## config.mk

```make
export PLATFORM = asap7
export DESIGN_NAME = serial_word_feeder_flat
export DESIGN_NICKNAME = d
export VERILOG_FILES = /design/src/rtl/serial_word_feeder_if.sv /design/src/rtl/serial_word_feeder.sv /design/src/flat_wrapper.sv
export SDC_FILE = /design/constraint.sdc
export NUM_CORES = 1
export LEC_CHECK = 0
export ABC_CLOCK_PERIOD_IN_PS = 140
export BUFFER_PORTS_ARGS = -buffer_cell BUFx2_ASAP7_75t_R
export CAP_MARGIN = 10
export CORE_MARGIN = 1.5
export CORE_UTILIZATION = 40
export CORNER = BC
export CTS_CLUSTER_SIZE = 20
export DETAILED_ROUTE_END_ITERATION = 12
export SETUP_SLACK_MARGIN = 30.0
export SLEW_MARGIN = 15
export SYNTH_ARGS = -nofsm -noshare
export SYNTH_HDL_FRONTEND = slang
export SYNTH_SLANG_ARGS = --single-unit
```

## constraint.sdc

```tcl
# times in ps, capacitances in fF
create_clock -name clock -period 140 [get_ports clock]
set_input_delay 0 -clock clock [delete_from_list [all_inputs] [get_ports clock]]
set_output_delay 0 -clock clock [all_outputs]
set_load 1 [all_outputs]
```

## src/rtl/serial_word_feeder_if.sv

```systemverilog
// serial_word_feeder_if
//   Bundles the word-load handshake and the serial bit stream of the
//   serial_word_feeder.
//   master : word producer / serial consumer (drives load_*, stall)
//   slave  : the feeder itself (drives load_ready and the serial outputs)
//   Signals:
//     load_valid  - load_data is presented
//     load_data   - WIDTH-bit word, MSB is sent first
//     load_ready  - feeder can accept a word this cycle
//     stall       - downstream hold request, freezes the shifter
//     bit_out     - current serial bit
//     bit_valid   - bit_out is a real frame bit this cycle
//     frame_start - current valid bit is the frame MSB
//     frame_end   - current valid bit is the frame LSB
//     busy        - a frame is in progress
interface serial_word_feeder_if #(
  parameter int WIDTH = 10
);
  logic             load_valid;
  logic [WIDTH-1:0] load_data;
  logic             load_ready;
  logic             stall;
  logic             bit_out;
  logic             bit_valid;
  logic             frame_start;
  logic             frame_end;
  logic             busy;

  modport master (
    output load_valid, load_data, stall,
    input  load_ready, bit_out, bit_valid, frame_start, frame_end, busy
  );

  modport slave (
    input  load_valid, load_data, stall,
    output load_ready, bit_out, bit_valid, frame_start, frame_end, busy
  );
endinterface

```

## src/rtl/serial_word_feeder.sv

```systemverilog
// serial_word_feeder
//   Parallel-to-serial front end for the serial pattern detector. Accepts a
//   WIDTH-bit word over a valid/ready handshake and shifts it out MSB first,
//   one bit per unstalled clock, with first/last-bit frame markers.
//   Ports:
//     clock - rising-edge clock
//     reset - asynchronous, active-high; clears all state immediately
//     sif   - serial_word_feeder_if.slave (load handshake, stall, serial out)
//   A new word can be accepted in the same cycle as the last bit of the
//   current frame, so back-to-back frames stream with no idle gap.
module serial_word_feeder #(
  parameter int WIDTH = 10
) (
  input  logic                 clock,
  input  logic                 reset,
  serial_word_feeder_if.slave  sif
);

  localparam int              CNT_W    = $clog2(WIDTH + 1);
  localparam logic [CNT_W-1:0] CNT_FULL = CNT_W'(WIDTH);
  localparam logic [CNT_W-1:0] CNT_ONE  = CNT_W'(1);

  typedef enum logic {
    IDLE  = 1'b0,
    SHIFT = 1'b1
  } state_t;

  state_t           state;
  state_t           state_nxt;
  logic [WIDTH-1:0] sreg;
  logic [WIDTH-1:0] sreg_nxt;
  logic [CNT_W-1:0] cnt;
  logic [CNT_W-1:0] cnt_nxt;

  logic bit_valid;
  logic frame_start;
  logic frame_end;
  logic load_ready;
  logic accept;

  always_ff @(posedge clock or posedge reset) begin
    if (reset) begin
      state <= IDLE;
      sreg  <= '0;
      cnt   <= '0;
    end else begin
      state <= state_nxt;
      sreg  <= sreg_nxt;
      cnt   <= cnt_nxt;
    end
  end

  always_comb begin
    state_nxt = state;
    sreg_nxt  = sreg;
    cnt_nxt   = cnt;

    // A stalled cycle is not a frame bit, so it also hides frame_end and
    // with it the early load_ready of the last bit.
    bit_valid   = (state == SHIFT) && !sif.stall;
    frame_start = bit_valid && (cnt == CNT_FULL);
    frame_end   = bit_valid && (cnt == CNT_ONE);
    load_ready  = (state == IDLE) || frame_end;
    accept      = sif.load_valid && load_ready;

    if (accept) begin
      sreg_nxt  = sif.load_data;
      cnt_nxt   = CNT_FULL;
      state_nxt = SHIFT;
    end else if (frame_end) begin
      // Shifting out the last bit leaves sreg all zeros, so bit_out idles low.
      sreg_nxt  = {sreg[WIDTH-2:0], 1'b0};
      cnt_nxt   = '0;
      state_nxt = IDLE;
    end else if (bit_valid) begin
      sreg_nxt  = {sreg[WIDTH-2:0], 1'b0};
      cnt_nxt   = cnt - CNT_ONE;
    end
  end

  assign sif.bit_out     = sreg[WIDTH-1];
  assign sif.bit_valid   = bit_valid;
  assign sif.frame_start = frame_start;
  assign sif.frame_end   = frame_end;
  assign sif.busy        = (state == SHIFT);
  assign sif.load_ready  = load_ready;

endmodule
```

## src/flat_wrapper.sv

```systemverilog
// flat-port wrapper written by rule: the top's interface ports become plain ports
module serial_word_feeder_flat 
#(
  parameter int WIDTH = 10
)
  (clock, reset, sif_load_valid, sif_load_data, sif_stall, sif_load_ready, sif_bit_out, sif_bit_valid, sif_frame_start, sif_frame_end, sif_busy);
  serial_word_feeder_if #(.WIDTH(WIDTH)) sif_i ();
  input  logic clock;
  input  logic reset;
  input wire logic [$bits(sif_i.load_valid)-1:0] sif_load_valid;
  input wire logic [$bits(sif_i.load_data)-1:0] sif_load_data;
  input wire logic [$bits(sif_i.stall)-1:0] sif_stall;
  output wire logic [$bits(sif_i.load_ready)-1:0] sif_load_ready;
  output wire logic [$bits(sif_i.bit_out)-1:0] sif_bit_out;
  output wire logic [$bits(sif_i.bit_valid)-1:0] sif_bit_valid;
  output wire logic [$bits(sif_i.frame_start)-1:0] sif_frame_start;
  output wire logic [$bits(sif_i.frame_end)-1:0] sif_frame_end;
  output wire logic [$bits(sif_i.busy)-1:0] sif_busy;
  assign sif_i.load_valid = sif_load_valid;
  assign sif_i.load_data = sif_load_data;
  assign sif_i.stall = sif_stall;
  assign sif_load_ready = sif_i.load_ready;
  assign sif_bit_out = sif_i.bit_out;
  assign sif_bit_valid = sif_i.bit_valid;
  assign sif_frame_start = sif_i.frame_start;
  assign sif_frame_end = sif_i.frame_end;
  assign sif_busy = sif_i.busy;
  serial_word_feeder #(.WIDTH(WIDTH)) u_core (.clock(clock), .reset(reset), .sif(sif_i));
endmodule
```

==> out/qor.yml, run 1 <==
pwr:
  power.ir.vdd_worst_uv: 21800
  power.density_cell_area_nw_per_um2: 40100
  power_uw: 856
  power.static_leakage_nw: 12.9
setup_path:
  crit_required_ps: 160
  worst_r2r_startpoint: "u_core.sif.busy"
  critPathMaxFanout: 7
  timing.rr.end: "u_core.sreg[3]"
  worstPathArrival_ps: 172
  reg2reg_setup_slack_ps: -12
  number_of_cells_traversed_by_the_worst_register_to_register_path: 5
  cp-startpoint: "u_core.sif.busy"
  critPathLaunchType: "flip-flop"
  critical_path_class: "reg2reg"
  critPathCapture: "u_core.sreg[3]"
  critical_path.slowest_cell: "DFFASRHQNx1_ASAP7_75t_R"
  critical-path-max-stage-delay_ps: 52
  cp_cell_sequence: "AND2x2 -> AO31x2 -> BUFx6f -> NAND2x2 -> OAI21x1"
  worstSetupEndpointType: "flip-flop"
drt:
  wirelength_m2_um: 106
  firstDrtPassIters: 2
  post_drt_wl_per_cell_um: 1.31
  m3RoutedLength_um: 140
  detailroute.wirelength.m4_um: 17
  final_antenna_net_count: 0
  drc: 0
  postRouteWirelength_um: 278
  via_count: 1098
  avgViaCountPerCell: 5.18
  drt-initial-drc-count: 10
sta:
  rsz0062_at_grt: "true"
  worst_pin_slew_ps: 92.8
  layout_setup_ws_ps: -12.4
  setup-violations-final: 17
  relSlewSlack_pct: 71.0
  period_needed_ps: 152
  drv_slew: 0
  final.setup.tns_ps: -152
  maxClockFrequency_mhz: 6560
  finalCritPeriodShare_pct: 109
  fin_worst_skew_ps: 2.36
  worst_hold_slack_ps: 1.03
  hold_viol_final: 0
clock_tree:
  cts_tree: "done"
  clkTransAtPathRegs_ps: 20
  cts_buffer_depth: 2
  clock_sinks: 15
  clock_tree.htree_level_count: 1
  cts_buffers: 3
  worst_skew_pair.late_latency_ps: 32
  cts.root.buffer_cell: "BUFx2_ASAP7_75t_R"
logic_synthesis:
  yosys_register_bits: 15
  syn_inst: 85
  ys_seq_area_share_pct: 44.5
  postSynth.topFlopCell: "DFFASRHQNx1_ASAP7_75t_R"
  synth_async_sr_flop_share_pct: 100
  yosysWarningCount: 1
  synth.most_common_cell: "DFFASRHQNx1_ASAP7_75t_R"
  synth_commonest_cells: "DFFASRHQNx1_ASAP7_75t_R (15), NAND2x1_ASAP7_75t_R (10), OR3x1_ASAP7_75t_R (10), OA21x2_ASAP7_75t_R (9), OAI21x1_ASAP7_75t_R (9)"
  yosysUniqueCellTypes: 24
  post-synth-top-area-fraction_pct: 44.5
  synth_area_per_cell_um2: 0.150
  post_synth_main_area_contributors: "DFFASRHQNx1_ASAP7_75t_R (44%), OAI21x1_ASAP7_75t_R (8.2%), OA21x2_ASAP7_75t_R (7.2%)"
  syn-cell-area_um2: 12.8
  synth.largest_area_cell: "DFFASRHQNx1_ASAP7_75t_R"
global_routing:
  grt_util_all_layers_pct: 4.73
  grt_first_pass_wirelength_um: 459
  grt_start_max_net_pins: 16
  grt_overflow_total: 0
  grt_pass1_vias: 1097
die:
  rows: 20
  core-area_um2: 30.3
  ios: 20
  die_x_um: 8.65
  effective_utilization_at_floorplan_pct: 42.2
  die_h_um: 8.65
  dieArea_um2: 74.9
place:
  preCtsSetupSlack_ps: -5.95
  globalplace.congestion: 0.481
  detailed_place_hpwl_um: 178
  number_of_i_o_port_buffers: 19
outcome:
  run_status: "complete, but fails checks"
  failed_checks: "negative setup slack"
final_layout:
  insertedDiodeCount: 0
  fillCellCount: 169
  design.final.nets: 187
  area.growth.synth_to_final_pct: 67.0
  final_layout_size_suffix_gt1_share_pct: 63.4
  postLayoutCoreUtil_pct: 70.4
min_path:
  timing.hold.worst.start: "sif_load_data[9]"
  worstHoldPathType: "in2reg"
run:
  timing.max_cap.violations: 0
layout make-up:
| class | count | area, um^2 | share of cell area, % |
|---|---|---|---|
| clock buffers | 4 | 0.452 | 2.12 |
| inverters | 5 | 0.233 | 1.09 |
| multi-input cells | 59 | 6.88 | 32.2 |
| tie cells | 15 | 0.656 | 3.07 |
| repair buffers | 74 | 6.28 | 29.4 |
| well taps | 40 | 1.17 | 5.46 |
| flip-flops and latches | 15 | 5.69 | 26.6 |
power breakdown:
part           internal [mW]  switching, mW
logic                  0.270          0.177
clock network         0.0770         0.0552
registers              0.233         0.0444
total                  0.580          0.277
through the flow:
step | instance area [um^2] | std cells
5_1_grt | 21.4 | 212
6_report | 21.4 | 212
2_1_floorplan | 13.5 | 99
4_1_cts | 21.0 | 208
3_5_place_dp | 16.5 | 165
3_3_place_gp | 16.5 | 165
how the worst min path moves through the flow:
stage / endpoint / slack [ps] / depth (start not counted)
4_1_cts: u_core.sreg[1] / 2 / 5
6_report: u_core.sreg[9] / 1 / 5
3_5_place_dp: u_core.sreg[6] / 15 / 3
5_1_grt: u_core.sreg[9] / 1 / 5
2_1_floorplan: u_core.sif.busy / -0.1 / 2
3_3_place_gp: u_core.sreg[7] / 15 / 3
worst max-delay path: cells and delay by family, from the launching register on:
kind	cells	cell delay, ps
and+or+nand+nor	2	27
buffers and inverters	1	21
AOI/OAI and AO/OA	2	36
DFF	1	52
state kept, by name (all words and copies together) (netlist names):
register,count
u_core.cnt,4
u_core.sif.busy,1
u_core.sreg,10
metal layers:
metal  GRT usage, %  share of wire [%]
M7                0                  0
M6                0                  0
M5             2.40                4.7
M4             1.45                6.1
M3             9.70                 50
M2             9.48                 38
layout by cell type, fill, tap and decap left out:
cell type and n:
AND2x2_ASAP7_75t_R 2, AND3x1_ASAP7_75t_R 2, AND3x4_ASAP7_75t_R 2, AO21x1_ASAP7_75t_R 1, AO21x2_ASAP7_75t_R 1, AO31x2_ASAP7_75t_R 1
AOI21x1_ASAP7_75t_R 1, BUFx12_ASAP7_75t_R 1, BUFx2_ASAP7_75t_R 50, BUFx3_ASAP7_75t_R 18, BUFx4f_ASAP7_75t_R 1, BUFx6f_ASAP7_75t_R 8
DFFASRHQNx1_ASAP7_75t_R 15, INVx1_ASAP7_75t_R 4, INVx2_ASAP7_75t_R 1, NAND2x1_ASAP7_75t_R 1, NAND2x2_ASAP7_75t_R 9, NOR2x1_ASAP7_75t_R 4
NOR2x2_ASAP7_75t_R 1, NOR3x1_ASAP7_75t_R 1, OA211x2_ASAP7_75t_R 1, OA21x2_ASAP7_75t_R 9, OAI21x1_ASAP7_75t_R 9, OR2x2_ASAP7_75t_R 1
OR3x1_ASAP7_75t_R 10, TIEHIx1_ASAP7_75t_R 15, XNOR2x2_ASAP7_75t_R 2, XOR2x2_ASAP7_75t_R 1
kinds of logic after synthesis:
family,count (synthesis),synth area share (%)
AOI/OAI and AO/OA,23,20.5
xor gates and xnor gates,3,3.76
buffers and inverters,10,6.39
DFF,15,44.5
other,1,0.342
and+or+nand+nor,33,24.5
timing repair:
action | CTS | global route
gates cloned | 2 | 1
hold buffers | 31 | 1
setup endpoints to repair | 20 | 20
gates resized for setup | 26 | 3
setup buffers | 6 | 2
pin swaps | 17 | 6
endpoints found under the hold margin | 26 | 1
(Power assumes the default switching activity.)
==> inputs of run 2 (changes only) <==
--- a/config.mk
+++ b/config.mk
@@ -8,7 +8,6 @@
 export ABC_CLOCK_PERIOD_IN_PS = 140
 export BUFFER_PORTS_ARGS = -buffer_cell BUFx2_ASAP7_75t_R
 export CAP_MARGIN = 10
-export CORE_MARGIN = 1.5
 export CORE_UTILIZATION = 40
 export CORNER = BC
 export CTS_CLUSTER_SIZE = 20
==> out/qor.yml, run 2 (synthesized netlist as in run 1, its figures left out) <==
die:
  core-area_um2: 30.3  # unchanged
  ios: 20  # unchanged
  effective_utilization_at_floorplan_pct: 42.2  # unchanged
  dieArea_um2: 58.6  # -22%
  die_h_um: 7.65  # -12%
  rows: 20  # unchanged
  die_x_um: 7.65  # -12%
drt:
  via_count: 1063  # -3.2%
  drt-initial-drc-count: 12  # +2
  firstDrtPassIters: 3  # +1
  drc: 0  # unchanged
  detailroute.wirelength.m4_um: 16  # -5.9%
  avgViaCountPerCell: 5.19  # +0.12%
  m3RoutedLength_um: 129  # -7.9%
  wirelength_m2_um: 107  # +0.94%
  post_drt_wl_per_cell_um: 1.29  # -1.4%
  final_antenna_net_count: 0  # unchanged
  postRouteWirelength_um: 265  # -4.7%
pwr:
  switchingPower_uw: 273  # -1.4%
  combinationalPowerShare_pct: 54.7  # +2.5 points
  switching_part_of_the_total_pct: 33.5  # +1.2 points
  power.ir.vdd_worst_uv: 20400  # -6.2%
  power.static_leakage_nw: 12.4  # -4.1%
  clock_power_share_pct: 11.1  # -4.3 points
  power.density_cell_area_nw_per_um2: 39400  # -1.7%
  sequentialPowerShare_pct: 34.2  # +1.8 points
  cell_internal_pwr_uw: 542  # -6.5%
place:
  globalplace.congestion: 0.464  # -3.5%
  detailed_place_hpwl_um: 171  # -4.2%
  preCtsSetupSlack_ps: -2.49  # +3.46 ps
  place.detailed.instances: 164  # -0.61%
  number_of_i_o_port_buffers: 19  # unchanged
sta:
  worst_pin_slew_ps: 92.9  # +0.115 ps
  fin_worst_skew_ps: 2.02  # -0.342 ps
  relSlewSlack_pct: 71.0  # about the same
  maxClockFrequency_mhz: 6750  # +2.9%
  hold_viol_final: 0  # unchanged
  layout_setup_ws_ps: -8.04  # +4.35 ps
  worst_hold_slack_ps: 0.557  # -0.478 ps
  rsz0062_at_grt: "true"
  setup-violations-final: 14  # -3
  period_needed_ps: 148  # -4.35 ps
  drv_slew: 0  # unchanged
  final.setup.tns_ps: -40.6  # +111 ps
  finalCritPeriodShare_pct: 106  # -3.1 points
global_routing:
  grt_first_pass_wirelength_um: 459  # unchanged
  grt_overflow_total: 0  # unchanged
  grt_pass1_vias: 1063  # -3.1%
  grt_util_all_layers_pct: 6.16  # +1.4 points
  grt_start_max_net_pins: 16  # unchanged
final_layout:
  insertedDiodeCount: 0  # unchanged
  post_layout_nonfiller_instances: 205  # -3.3%
  final_common_cell: "BUFx2_ASAP7_75t_R"
  fillCellCount: 150  # -11%
  design.final.nets: 180  # -3.7%
  final_cell_mix: "BUFx2_ASAP7_75t_R (45), BUFx3_ASAP7_75t_R (16), DFFASRHQNx1_ASAP7_75t_R (15), TIEHIx1_ASAP7_75t_R (15)"
  multiInputGateArea_um2: 6.78  # -1.5%
  final_layout_size_suffix_gt1_share_pct: 62.4  # -0.95 points
  layout.area.seq_um2: 5.69  # unchanged
  largest_register_ffs: 10  # unchanged
  area.growth.synth_to_final_pct: 61.7
  max_flop_register: "u_core.sreg"
clock_tree:
  clock_tree.htree_level_count: 1  # unchanged
  cts_buffers: 3  # unchanged
  cts.root.buffer_cell: "BUFx2_ASAP7_75t_R"
  clkTransAtPathRegs_ps: 20  # about the same
  cts_buffer_depth: 2  # unchanged
  clock_sinks: 15  # unchanged
  cts_tree: "done"
  worst_skew_pair.late_latency_ps: 32  # about the same
outcome:
  failed_checks: "negative setup slack"
  run_status: "complete, but fails checks"
setup_path:
  critPathMaxFanout: 3  # -4
  worstPathArrival_ps: 148  # -24 ps
  worstSetupEndpointType: "primary output"
  critPathLaunchType: "flip-flop"
  crit_required_ps: 140  # -20 ps
  critical_path_class: "reg2out"
min_path:
  worstHoldPathType: "in2reg"
run:
  timing.max_cap.violations: 0  # unchanged
[run 2: per-layer routing]
metal  share of wire, %  global-route usage, %
M7                    0                      0
M6                    0                      0
M5                  4.5                   2.89
M4                  6.0                   2.19
M3                   49                   11.7
M2                   40                   13.6
[run 2: final cells by class]
cell class                 instances  area share [%]
clock buffer                       4            1.41
sequential                        15            27.5
multi-input combinational         59            32.8
tie                               15            3.17
timing repair buffer              67            28.3
tap                               40            5.64
inverter                           5            1.20
[run 2: worst max-delay path, stage by stage (launching register included)]
cell                     delay [ps]
DFFASRHQNx1_ASAP7_75t_R          47
AND3x4_ASAP7_75t_R               26
BUFx6f_ASAP7_75t_R               13
AO21x1_ASAP7_75t_R               17
BUFx3_ASAP7_75t_R                14
[run 2: metrics by stage]
stage               power, mW  instance area, um^2  utilization, %
floorplan               0.559                 13.5               -
global placement        0.644                 16.4            54.2
detailed placement      0.648                 16.4            54.2
CTS                     0.808                 20.5            67.6
global route            0.844                 20.7            68.2
finish                  0.814                 20.7            68.2
[run 2: path summary, 6_finish.rpt]
kind	start	depth (start not counted)	slack [ps]	endpoint
worst max-delay path	u_core.cnt[1]	4	-8	sif_load_ready
worst min-delay path	sif_load_data[1]	5	0.6	u_core.sreg[1]
worst max register to register	u_core.sif.busy	5	-6	u_core.cnt[2]
worst min register to register	u_core.sreg[7]	2	52	u_core.sreg[7]
max in group asynchronous	reset	4	113	u_core.cnt[2]
min in group asynchronous	reset	4	10	u_core.sreg[3]
[run 2: repair_timing]
item / 4_1_cts / 5_1_grt
hold buffers: 26 / 1
gates cloned: 3 / 0
endpoints found under the setup margin: 20 / 20
pin swaps: 15 / 2
resized for setup: 31 / 1
hold endpoints to repair: 26 / 1
setup buffers: 6 / 1
[run 2: power by group through the flow]
stage	logic, mW	registers [mW]	clock network, mW
global placement	0.362	0.282	0
finish	0.445	0.279	0.0903
floorplan	0.268	0.291	0
global route	0.464	0.283	0.0970
detailed placement	0.364	0.284	0
CTS	0.437	0.279	0.0919
==> inputs of run 3 (changes only) <==
--- a/config.mk
+++ b/config.mk
@@ -8,11 +8,13 @@
 export ABC_CLOCK_PERIOD_IN_PS = 140
 export BUFFER_PORTS_ARGS = -buffer_cell BUFx2_ASAP7_75t_R
 export CAP_MARGIN = 10
-export CORE_UTILIZATION = 40
+export CELL_PAD_IN_SITES_DETAIL_PLACEMENT = 0
+export CELL_PAD_IN_SITES_GLOBAL_PLACEMENT = 1
+export CORE_UTILIZATION = 39
 export CORNER = BC
 export CTS_CLUSTER_SIZE = 20
 export DETAILED_ROUTE_END_ITERATION = 12
-export SETUP_SLACK_MARGIN = 30.0
+export PLACE_DENSITY_LB_ADDON = 0.1
 export SLEW_MARGIN = 15
 export SYNTH_ARGS = -nofsm -noshare
 export SYNTH_HDL_FRONTEND = slang
==> out/qor.yml, run 3 (synthesized netlist as in run 1, its figures left out) <==
die:
  rows: 20  # unchanged
  dieArea_um2: 59.7  # +1.9%
  die_h_um: 7.73  # +0.94%
  ios: 20  # unchanged
  effective_utilization_at_floorplan_pct: 41.8  # -0.40 points
  die_x_um: 7.73  # +0.94%
  core-area_um2: 30.6  # +0.96%
setup_path:
  cp_cell_sequence: "AND2x2 -> AO31x2 -> BUFx6f -> NAND2x2 -> OAI21x1"
  reg2reg_setup_slack_ps: -14  # -8 ps
  worstSetupEndpointType: "flip-flop"
  critical-path-max-stage-delay_ps: 56  # +9 ps
  critical_path_class: "reg2reg"
  worst_r2r_startpoint: "u_core.sif.busy"
  worstPathArrival_ps: 176  # +27 ps
  crit_required_ps: 162  # +22 ps
  critPathMaxFanout: 8  # +5
  critical_path.slowest_cell: "DFFASRHQNx1_ASAP7_75t_R"
  critPathLaunchType: "flip-flop"
  cp-startpoint: "u_core.sif.busy"
sta:
  drv_slew: 0  # unchanged
  worst_pin_slew_ps: 93.8  # +0.903 ps
  finalCritPeriodShare_pct: 110  # +4.1 points
  setup-violations-final: 17  # +3
  rsz0062_at_grt: "true"
  worst_hold_slack_ps: -0.328  # -0.885 ps
  relSlewSlack_pct: 70.7  # -0.28 points
  hold_viol_final: 1  # +1
  final.setup.tns_ps: -184  # -143 ps
  layout_setup_ws_ps: -13.8  # -5.76 ps
  period_needed_ps: 154  # +5.76 ps
  maxClockFrequency_mhz: 6500  # -3.7%
  fin_worst_skew_ps: 2.61  # +0.597 ps
final_layout:
  final_cell_mix: "BUFx2_ASAP7_75t_R (49), BUFx3_ASAP7_75t_R (15), DFFASRHQNx1_ASAP7_75t_R (15), TIEHIx1_ASAP7_75t_R (15), OR3x1_ASAP7_75t_R (10)"
  area.growth.synth_to_final_pct: 62.7
  design.final.nets: 181  # +0.56%
  largest_register_ffs: 10  # unchanged
  postLayoutCoreUtil_pct: 68.0  # -0.22 points
  max_flop_register: "u_core.sreg"
  insertedDiodeCount: 0  # unchanged
  post_layout_nonfiller_instances: 206  # +0.49%
  final_common_cell: "BUFx2_ASAP7_75t_R"
  fillCellCount: 181  # +21%
  final_design_area_no_fill_um2: 20.8  # +0.64%
  final_layout_size_suffix_gt1_share_pct: 62.0  # -0.38 points
drt:
  drc: 0  # unchanged
  via_count: 1095  # +3.0%
  final_antenna_net_count: 0  # unchanged
  firstDrtPassIters: 2  # -1
  post_drt_wl_per_cell_um: 1.37  # +5.9%
  drt-initial-drc-count: 5  # -7
  avgViaCountPerCell: 5.32  # +2.5%
  postRouteWirelength_um: 282  # +6.4%
place:
  number_of_i_o_port_buffers: 19  # unchanged
  dpl_cell_area_um2: 16.5  # +0.53%
  preCtsSetupSlack_ps: -2.61  # -0.126 ps
  globalplace.congestion: 0.465  # about the same
  place.detailed.instances: 165  # +0.61%
  detailed_place_hpwl_um: 180  # +5.2%
clock_tree:
  worst_skew_pair.late_latency_ps: 33  # about the same
  clkTransAtPathRegs_ps: 22  # +2 ps
  clock_tree.htree_level_count: 1  # unchanged
  cts_tree: "done"
  cts.root.buffer_cell: "BUFx2_ASAP7_75t_R"
  cts_buffer_depth: 2  # unchanged
  cts_buffers: 3  # unchanged
  clock_sinks: 15  # unchanged
global_routing:
  grt_overflow_total: 0  # unchanged
  grt_first_pass_wirelength_um: 466  # +1.5%
  grt_util_all_layers_pct: 6.23  # +0.069 points
  grt_start_max_net_pins: 16  # unchanged
  grt_pass1_vias: 1129  # +6.2%
pwr:
  power.static_leakage_nw: 12.3  # -1.0%
  power.density_cell_area_nw_per_um2: 40800  # +3.6%
  power_uw: 849  # +4.3%
  power.ir.vdd_worst_uv: 20700  # +1.5%
min_path:
  timing.hold.worst.start: "sif_load_data[5]"
  worstHoldPathType: "in2reg"
outcome:
  run_status: "complete, but fails checks"
  failed_checks: "negative hold slack, negative setup slack"
run:
  timing.max_cap.violations: 0  # unchanged
## run 3: cell types whose count changed in the layout (fill, tap and decap cells not counted), sizes merged
cell,previous run,this run
BUF,71,72
## run 3: worst paths after layout
path	cells after the start	endpoint
max	5	u_core.sreg[4]
min	5	u_core.sreg[5]
max reg2reg	5	u_core.sreg[4]
min reg2reg	2	u_core.sreg[1]
max in group asynchronous	4	u_core.cnt[0]
min in group asynchronous	4	u_core.sreg[5]
## run 3: power breakdown
group	switching (mW)	internal, mW	leakage (nW)
Combinational	0.178	0.261	10.3
Clock	0.0566	0.0770	0.359
Sequential	0.0440	0.233	1.65
Total	0.279	0.571	12.3
## run 3: timing repair
item                       in CTS  in global routing
setup buffers                   4                  1
pin swaps                      15                  7
hold endpoints to repair       26                  0
gates resized for setup        22                  1
setup endpoints to repair      15                 18
hold buffers                   31                  0
cloned                          1                  0
## run 3: critical path: cells and delay by family, from the launching register on
family	cells	cell delay, ps
flip-flops	1	56
AO/OA/AOI/OAI	2	34
AND/OR/NAND/NOR	2	28
buffers and inverters	1	22
## run 3: routing by layer
metal	vias up	track usage (%)	wire length, um
M5	0	2.58	13
M1	430	-	-
M3	46	14.2	154
M6	0	0	0
M7	-	0	0
M2	603	11.4	99
M4	16	1.96	15
## run 3: area by class of cell
type,instances,area [um^2],area share [%]
Sequential cell,15,5.69,27.3
Inverter,5,0.219,1.05
Multi-Input combinational cell,59,6.94,33.4
Clock buffer,4,0.452,2.17
Timing Repair Buffer,68,5.69,27.3
Tap cell,40,1.17,5.61
Tie cell,15,0.656,3.15
